==> src/rtl/fetch_ctrl.sv <==
// fetch_ctrl: front-end fetch controller.
// Decides each cycle whether the PC block runs normally, redirects to a branch
// target, or is blocked by an icache miss or a downstream hazard. A branch that
// lands on a blocked cycle is parked (oldest wins) and replayed on the first
// unblocked cycle. A sticky timeout flags icache misses that last too long.
module fetch_ctrl #(
  parameter int unsigned TIMEOUT = 255
) (
  input  logic        clk,
  input  logic        rst,
  input  logic        branch_valid_i,
  input  logic [63:0] branch_target_i,
  input  logic        stall_req_i,
  input  logic        icache_req_valid_i,
  input  logic        icache_resp_valid_i,
  output logic [1:0]  ctrl_signal_o,
  output logic [63:0] pc_new_o,
  output logic        flush_o,
  output logic        timeout_o
);

  localparam logic [1:0] CTRL_DEFAULT = 2'b00;
  localparam logic [1:0] CTRL_BRANCH  = 2'b01;
  localparam logic [1:0] CTRL_BLOCK   = 2'b10;

  // Miss counter is 8 bits wide and saturates, so the limit is clamped to it.
  localparam logic [7:0] TIMEOUT_CNT = (TIMEOUT > 255) ? 8'hFF : 8'(TIMEOUT);

  typedef enum logic [1:0] {
    RUN  = 2'b00,
    MISS = 2'b01,
    HOLD = 2'b10
  } state_t;

  state_t      state_r, state_s;
  logic        pending_r, pending_s;
  logic [63:0] pending_tgt_r, pending_tgt_s;
  logic [7:0]  cnt_r, cnt_s;
  logic        timeout_r, timeout_s;
  logic [1:0]  ctrl_s;
  logic [63:0] pc_s;
  logic        miss_s;
  logic        park_s;

  // Next-state, parking and control-code decision for the current cycle.
  always_comb begin
    state_s       = state_r;
    pending_s     = pending_r;
    pending_tgt_s = pending_tgt_r;
    cnt_s         = cnt_r;
    timeout_s     = timeout_r;
    ctrl_s        = CTRL_DEFAULT;
    pc_s          = 64'd0;
    miss_s        = icache_req_valid_i & ~icache_resp_valid_i;
    // Only the oldest branch is kept; later ones are dropped while one waits.
    park_s        = branch_valid_i & ~pending_r;

    case (state_r)
      RUN: begin
        if (pending_r) begin
          // Replay the parked branch before anything else; a miss or stall
          // seen now is simply re-evaluated next cycle.
          ctrl_s        = CTRL_BRANCH;
          pc_s          = pending_tgt_r;
          pending_s     = 1'b0;
          pending_tgt_s = 64'd0;
        end else if (miss_s) begin
          ctrl_s  = CTRL_BLOCK;
          state_s = MISS;
          cnt_s   = 8'd0;
          if (park_s) begin
            pending_s     = 1'b1;
            pending_tgt_s = branch_target_i;
          end else begin
            pending_s     = pending_r;
          end
        end else if (stall_req_i) begin
          ctrl_s  = CTRL_BLOCK;
          state_s = HOLD;
          if (park_s) begin
            pending_s     = 1'b1;
            pending_tgt_s = branch_target_i;
          end else begin
            pending_s     = pending_r;
          end
        end else if (branch_valid_i) begin
          ctrl_s = CTRL_BRANCH;
          pc_s   = branch_target_i;
        end else begin
          ctrl_s = CTRL_DEFAULT;
        end
      end

      MISS: begin
        ctrl_s = CTRL_BLOCK;
        if (park_s) begin
          pending_s     = 1'b1;
          pending_tgt_s = branch_target_i;
        end else begin
          pending_s     = pending_r;
        end
        cnt_s = (cnt_r == 8'hFF) ? cnt_r : (cnt_r + 8'd1);
        if (cnt_s >= TIMEOUT_CNT) begin
          timeout_s = 1'b1;
        end else begin
          timeout_s = timeout_r;
        end
        if (icache_resp_valid_i) begin
          state_s = stall_req_i ? HOLD : RUN;
        end else begin
          state_s = MISS;
        end
      end

      HOLD: begin
        ctrl_s = CTRL_BLOCK;
        if (park_s) begin
          pending_s     = 1'b1;
          pending_tgt_s = branch_target_i;
        end else begin
          pending_s     = pending_r;
        end
        if (!stall_req_i) begin
          state_s = RUN;
        end else begin
          state_s = HOLD;
        end
      end

      default: begin
        state_s       = RUN;
        pending_s     = 1'b0;
        pending_tgt_s = 64'd0;
        cnt_s         = 8'd0;
      end
    endcase
  end

  // State, parked branch, miss counter and sticky timeout registers.
  always_ff @(posedge clk or posedge rst) begin
    if (rst) begin
      state_r       <= RUN;
      pending_r     <= 1'b0;
      pending_tgt_r <= 64'd0;
      cnt_r         <= 8'd0;
      timeout_r     <= 1'b0;
    end else begin
      state_r       <= state_s;
      pending_r     <= pending_s;
      pending_tgt_r <= pending_tgt_s;
      cnt_r         <= cnt_s;
      timeout_r     <= timeout_s;
    end
  end

  // Outputs are forced quiet while reset is held, whatever the inputs do.
  always_comb begin
    if (rst) begin
      ctrl_signal_o = CTRL_DEFAULT;
      pc_new_o      = 64'd0;
      flush_o       = 1'b0;
    end else begin
      ctrl_signal_o = ctrl_s;
      pc_new_o      = pc_s;
      flush_o       = (ctrl_s == CTRL_BRANCH);
    end
  end

  assign timeout_o = timeout_r;

endmodule

==> config.mk <==
export PLATFORM = ihp-sg13g2
export DESIGN_NAME = fetch_ctrl
export DESIGN_NICKNAME = d
export VERILOG_FILES = /design/src/rtl/fetch_ctrl.sv
export SDC_FILE = /design/constraint.sdc
export NUM_CORES = 1
export LEC_CHECK = 0
export BUFFER_PORTS_ARGS = -buffer_cell sg13g2_buf_1
export CORE_MARGIN = 35
export CORE_UTILIZATION = 31
export DETAILED_ROUTE_END_ITERATION = 8
export HOLD_SLACK_MARGIN = 0.15
export PLACE_DENSITY = 0.57
export REMOVE_ABC_BUFFERS = 1
export SYNTH_ARGS = -nofsm -noshare
export SYNTH_HDL_FRONTEND = slang
export SYNTH_SLANG_ARGS = --single-unit
==> constraint.sdc <==
create_clock -name clk -period 2.4 [get_ports clk]
set_clock_uncertainty 0.15 [all_clocks]
set_input_delay 0.36 -clock clk [delete_from_list [all_inputs] [get_ports clk]]
set_output_delay 0.36 -clock clk [all_outputs]
set_load 0.02 [all_outputs]
==> results of run 1 <==
-- synth_stat cells (all sizes together) --
| library cell | instances |
|---|---|
| a21o | 2 |
| a21oi | 12 |
| a22oi | 66 |
| and2 | 4 |
| and4 | 2 |
| buf | 56 |
| dfrbpq | 76 |
| inv | 73 |
| nand2 | 4 |
| nand2b | 2 |
| nand3 | 4 |
| nand4 | 66 |
| nor2 | 76 |
| nor2b | 3 |
| nor3 | 5 |
| o21ai | 78 |
| or2 | 4 |
-- worst paths after layout --
| kind | startpoint | end | slack, ns | cells past startpoint |
|---|---|---|---|---|
| min in group asynchronous | rst | pending_tgt_r[55]$_DFFE_PP0P_ | 0.23 | 2 |
| max in group asynchronous | rst | pending_tgt_r[2]$_DFFE_PP0P_ | 1.15 | 5 |
| worst min register to register | pending_tgt_r[33]$_DFFE_PP0P_ | pending_tgt_r[33]$_DFFE_PP0P_ | 0.15 | 2 |
| worst max register to register | state_r[0]$_DFFE_PP0P_ | pending_tgt_r[47]$_DFFE_PP0P_ | 0.41 | 9 |
| worst min-delay path | pending_tgt_r[33]$_DFFE_PP0P_ | pending_tgt_r[33]$_DFFE_PP0P_ | 0.15 | 2 |
| worst max-delay path | branch_valid_i | pc_new_o[7] | 0.15 | 9 |
-- repair_timing --
action | 4_1_cts | 5_1_grt
setup buffers | 0 | 6
hold endpoints to repair | 67 | 0
hold buffers | 73 | 0
endpoints found under the setup margin | 0 | 6
resized for setup | 0 | 1
-- registers in the layout, indices dropped and copies added (netlist names) --
| register | cells |
|---|---|
| cnt_r | 8 |
| pending_r | 1 |
| pending_tgt_r | 64 |
| state_r | 2 |
| timeout_o | 1 |
-- layout make-up --
class	instances	area share
clock buffer	17	0.0683
clock inverter	4	0.00198
inverter	73	0.0362
multi-input combinational	328	0.283
sequential	76	0.339
timing repair buffer	308	0.271
-- power by group --
group	switching [W]	internal (W)
logic	0.000900	0.000575
clock network	0.000417	0.00100
registers	0.000210	0.00245
-- logic make-up after synthesis --
family / Yosys count / synth area share
buffers and inverters: 129 / 0.152
AO/OA/AOI/OAI: 158 / 0.194
AND/OR/NAND/NOR: 170 / 0.192
flip-flops: 76 / 0.463
-- critical path, stage by stage --
cell	delay [ns]
dlygate4sd3_1	0.34
buf_1	0.10
nand2b_1	0.10
nor3_2	0.16
buf_2	0.17
buf_1	0.17
a22oi_1	0.09
nor2_1	0.07
buf_1	0.15
-- through the flow --
stage | TNS (ns) | std cells | area (um^2) | setup WS [ns]
after floorplan | -147.78 | 477 | 7220 | -1.78
after global placement | 0 | 705 | 8940 | 0.519
after detailed placement | 0 | 706 | 8940 | 0.471
after CTS | 0 | 800 | 10900 | 0.0674
after global routing | 0 | 806 | 11000 | 0.0425
final | 0 | 806 | 11000 | 0.155
-- routing by layer --
metal,vias up,routed length [um],track usage,share of wire
Metal5,-,14,0,0.00061
Metal4,4,588,0,0.026
Metal3,113,10200,0.0914,0.45
Metal2,2254,12100,0.133,0.53
Metal1,2480,-,-,-
==> run metrics, run 1 <==
Yosys warnings 1; GR Util All Layers 0.0551; Crit Path Class in -> out; Clock Path Buffers 2; violated checks max-fanout violations; Max Freq between 0.4 and 0.5 GHz; leak pwr roughly 940 nW; largest net degree at the start of global routing 17; row count between 40 and 50; first-pass iteration count of the detailed router 5; Post-DP HPWL 18000 um; Mapped Area slightly above 8000 um^2; vias in the first global route slightly above 5000; peak supply drop 4.46 mV; final wirelength 22900 um; Pwr Total between 0.005 and 0.006 W; first-pass GRT wire length between 30000 and 40000 um; Chip Height ~230 um; Synth cell types 23; max_slew headroom 0.910; worst-margin pin slew approximately 0.23 ns; Root Driver buf_8; Fillers 1544; ANT cells 0; period utilization 0.935; vias just under 5000; Final ANT Viol Nets 0; Synth Instances ~530; Sink Count 76; Yosys top cell by area dfrbpq_1; First DRT Iteration DRCs ~260; die area between 50000 and 60000 um^2; Core ar. about 25000 um^2; most frequent cells in the layout 220 x buf_1, 78 x o21ai_1, 77 x inv_1, 76 x dfrbpq_1, 75 x nor2_1; Synth Area per Inst 15.1 um^2; P&R area growth vs syn 36.3%; Clk pin slew, worst setup/hold paths ~0.030 ns; RePlAce Congestion about 0.54; Final setup viols 0; Post-route DRC 0; fin util 0.440; Final Critical Period 2.25 ns; FF+latch count, synth 76; I/O pins roughly 140; Synth top area share 0.463; Initial Util 0.323; Layout Nets 874; Port-buffer cells 137; CTS H-tree depth 4; unrepaired setup endpoints after global routing false; most common cell after layout, fill and taps aside buf_1; final hold vios 0; Reg area 3720 um^2; max-fanout violation count 1; vias per std cell about 6.0; CP arrival ~1.7 ns; CTS tree done; Hold Path Class reg -> reg; CP Launch Type primary input; die width around 230 um; status finished with violations; wire per inst ~28 um; grt ovf 0; Clock Latency Late Sink around 0.29 ns; PwrDens between 500 and 600 nW/um^2; worst-path maximum fanout 8; tap cells 0; Worst EP required 1.89 ns; nature of the critical path endpoint output pin; share of post-route cells with drive strength above 1 0.0434; Hold Slack between 0.1 and 0.15 ns; top cells by area, synth dfrbpq_1 46%, nand4_1 8.9%, a22oi_1 8.9%; max_cap viols 0; CTS Buf Count 17; Slew Viols, Final 0; post-synthesis sequential area ratio 0.463; antenna violations before repair 0; area of the multi-input gates approximately 3100 um^2
No activity file was read; power rests on OpenSTA's default activity.
==> run 2, diff against run 1 <==
- REMOVE_ABC_BUFFERS: 1 -> not set
==> run metrics, run 2 (synthesis gave the netlist of run 1 again) <==
status finished with violations; violated checks max-fanout violations; grt ovf 0 (unchanged); CTS H-tree depth 4 (unchanged); wire per inst 28.2 um (-0.40%); Port-buffer cells 137 (unchanged); power share of the clock group 0.256 (about the same); unrepaired setup endpoints after global routing false; first-pass GRT wire length 34300 um (-0.40%); Slew Viols, Final 0 (unchanged); power share of the combinational group 0.268 (+0.002); Final ANT Viol Nets 0 (unchanged); vias per std cell 6.00 (-0.31%); most frequent cells in the layout 220 x buf_1, 81 x dlygate4sd3_1, 78 x o21ai_1, 76 x inv_1, 76 x dfrbpq_1; Post-route DRC 0 (unchanged); share of post-route cells with drive strength above 1 0.0311 (-0.0123); setup TNS 0 ns (unchanged); Worst Path Buf+Inv 6 (+1); nature of the critical path endpoint flip-flop; Largest register FFs 64 (unchanged); Clk pin slew, worst setup/hold paths 0.03 ns (about the same); first-pass iteration count of the detailed router 4 (-1); vias in the first global route 4944 (-1.9%); Root Driver buf_8; Max Freq 0.434 GHz (-2.6%); Final WS setup 0.0952 ns (-0.0598 ns); Worst EP required 2.42 ns (+0.53 ns); Initial Util 0.323 (unchanged); Final Non-Filler Cells 803 (-0.37%); leak pwr 948 nW (+0.91%); ANT cells 0 (unchanged); worst-margin pin slew 0.336 ns (+0.110 ns); Chip Height 231 um (unchanged); Crit Path Class in -> reg; Core ar. 24900 um^2 (unchanged); die width 231 um (unchanged); period utilization 0.960 (+0.0249); Post-DP HPWL 17800 um (-0.92%); CP max stage delay 0.38 ns (+0.04 ns); P&R area growth vs syn 36.0%; sequential power share 0.476 (-0.003); max_cap viols 0 (unchanged); largest registers pending_tgt_r: 64 flops, cnt_r: 8 flops, state_r: 2 flops; I/O pins 138 (unchanged); Internal Pwr Total 0.00405 W (+0.73%); Top reg by flops pending_tgt_r; Syn Nets approximately 600; Layout Nets 871 (-0.34%); NetSw 0.00154 W (+0.55%); Clock Path Buffers 2 (unchanged); Sink Count 76 (unchanged); GR Util All Layers 0.0550 (-0.0000878); largest net degree at the start of global routing 17 (unchanged); fin util 0.439 (-0.000874); row count 41 (unchanged); Hold Path Class reg -> reg; dpl ws 0.441 ns (-0.0304 ns); CP arrival 2.33 ns (+0.59 ns); die area 53400 um^2 (unchanged); CP Launch Type primary input; most used cell along the critical path buf_1; Final setup viols 0 (unchanged); final hold vios 0 (unchanged); vias 4818 (-0.68%); First DRT Iteration DRCs 217 (-16%); final wirelength 22700 um (-0.77%); worst-path maximum fanout 8 (unchanged); Placed Cells 700 (-0.85%); RePlAce Congestion 0.563 (+4.9%); Metal4 routed WL 550 um (-6.5%); crit path cell chain dlygate4sd3_1 > buf_1 > nor2b_2 > or2_1 > o21ai_1 > buf_1 > buf_1 > buf_1 > o21ai_1 > dlygate4sd3_1; CP max stage cell dlygate4sd3_1; sw frac 0.275 (-0.000343); CTS tree done; max-fanout violation count 1 (unchanged); Metal2 Wirelength 12200 um (+0.90%); Final Critical Period 2.30 ns (+0.0598 ns); CTS Buf Count 17 (unchanged); wire length on Metal3 9960 um (-2.3%); Pwr Total 0.00559 W (+0.68%); antenna violations before repair 0 (unchanged); tap cells 0 (unchanged); peak supply drop 7.43 mV (+67%); CP top delay family buffers and inverters; max_slew headroom 0.866 (-0.0440); Clock Latency Late Sink 0.29 ns (about the same); most common cell after layout, fill and taps aside buf_1; PwrDens 510 nW/um^2 (+0.88%)
-- run 2: changes by cell type in the layout (fill, tap and decap cells not counted), sizes merged --
cell,delta
dlygate4sd3,+8
buf,-11
-- run 2: area by class of cell --
cell class,count,area (um^2)
Clock buffer,17,749
Clock inverter,4,21.8
Fill cell,1510,14000
Inverter,73,399
Multi-Input combinational cell,328,3100
Sequential cell,76,3720
Timing Repair Buffer,305,2960
-- run 2: power groups by stage --
stage          clock [W]  sequential [W]  combinational [W]
2_1_floorplan          0         0.00258            0.00109
3_3_place_gp           0         0.00268            0.00126
3_5_place_dp           0         0.00268            0.00130
4_1_cts          0.00146         0.00266            0.00148
5_1_grt          0.00150         0.00270            0.00166
6_report         0.00143         0.00266            0.00150
-- run 2: through the flow --
step | hold WS [ns] | cell area (um^2)
final | 0.148 | 11000
after global routing | 0.161 | 11000
after CTS | 0.150 | 10900
after detailed placement | 0.133 | 8840
after global placement | 0.129 | 8840
after floorplan | 0.120 | 8050
-- run 2: final timing paths --
| check | start | cells past startpoint | endpoint | slack [ns] |
|---|---|---|---|---|
| max in group asynchronous | rst | 5 | pending_tgt_r[42]$_DFFE_PP0P_ | 1.12 |
| setup reg to reg | state_r[1]$_DFFE_PP0P_ | 8 | pending_tgt_r[55]$_DFFE_PP0P_ | 0.34 |
| hold / removal | pending_tgt_r[43]$_DFFE_PP0P_ | 2 | pending_tgt_r[43]$_DFFE_PP0P_ | 0.15 |
| hold reg to reg | pending_tgt_r[43]$_DFFE_PP0P_ | 2 | pending_tgt_r[43]$_DFFE_PP0P_ | 0.15 |
| min in group asynchronous | rst | 2 | pending_r$_DFFE_PP0P_ | 0.18 |
| setup / recovery | icache_resp_valid_i | 10 | pending_tgt_r[55]$_DFFE_PP0P_ | 0.1 |
-- run 2: what timing repair did --
item,CTS,global route
endpoints found under the setup margin,0,16
hold endpoints to repair,67,0
resized for setup,0,4
setup buffers,0,1
hold buffers,81,0
-- run 2: worst register-to-register path: cells and delay by family (launching register included) --
family | cells | stage delay [ns]
buf+inv | 5 | 1.17
flops | 1 | 0.19
simple gates | 1 | 0.15
compound gates | 2 | 0.29
-- run 2: routing by layer --
metal,vias up,GRT usage,part of all wire
Metal1,2471,-,-
Metal2,2249,0.135,0.54
Metal3,98,0.0874,0.44
Metal4,0,0.00292,0.024
Metal5,-,0,0
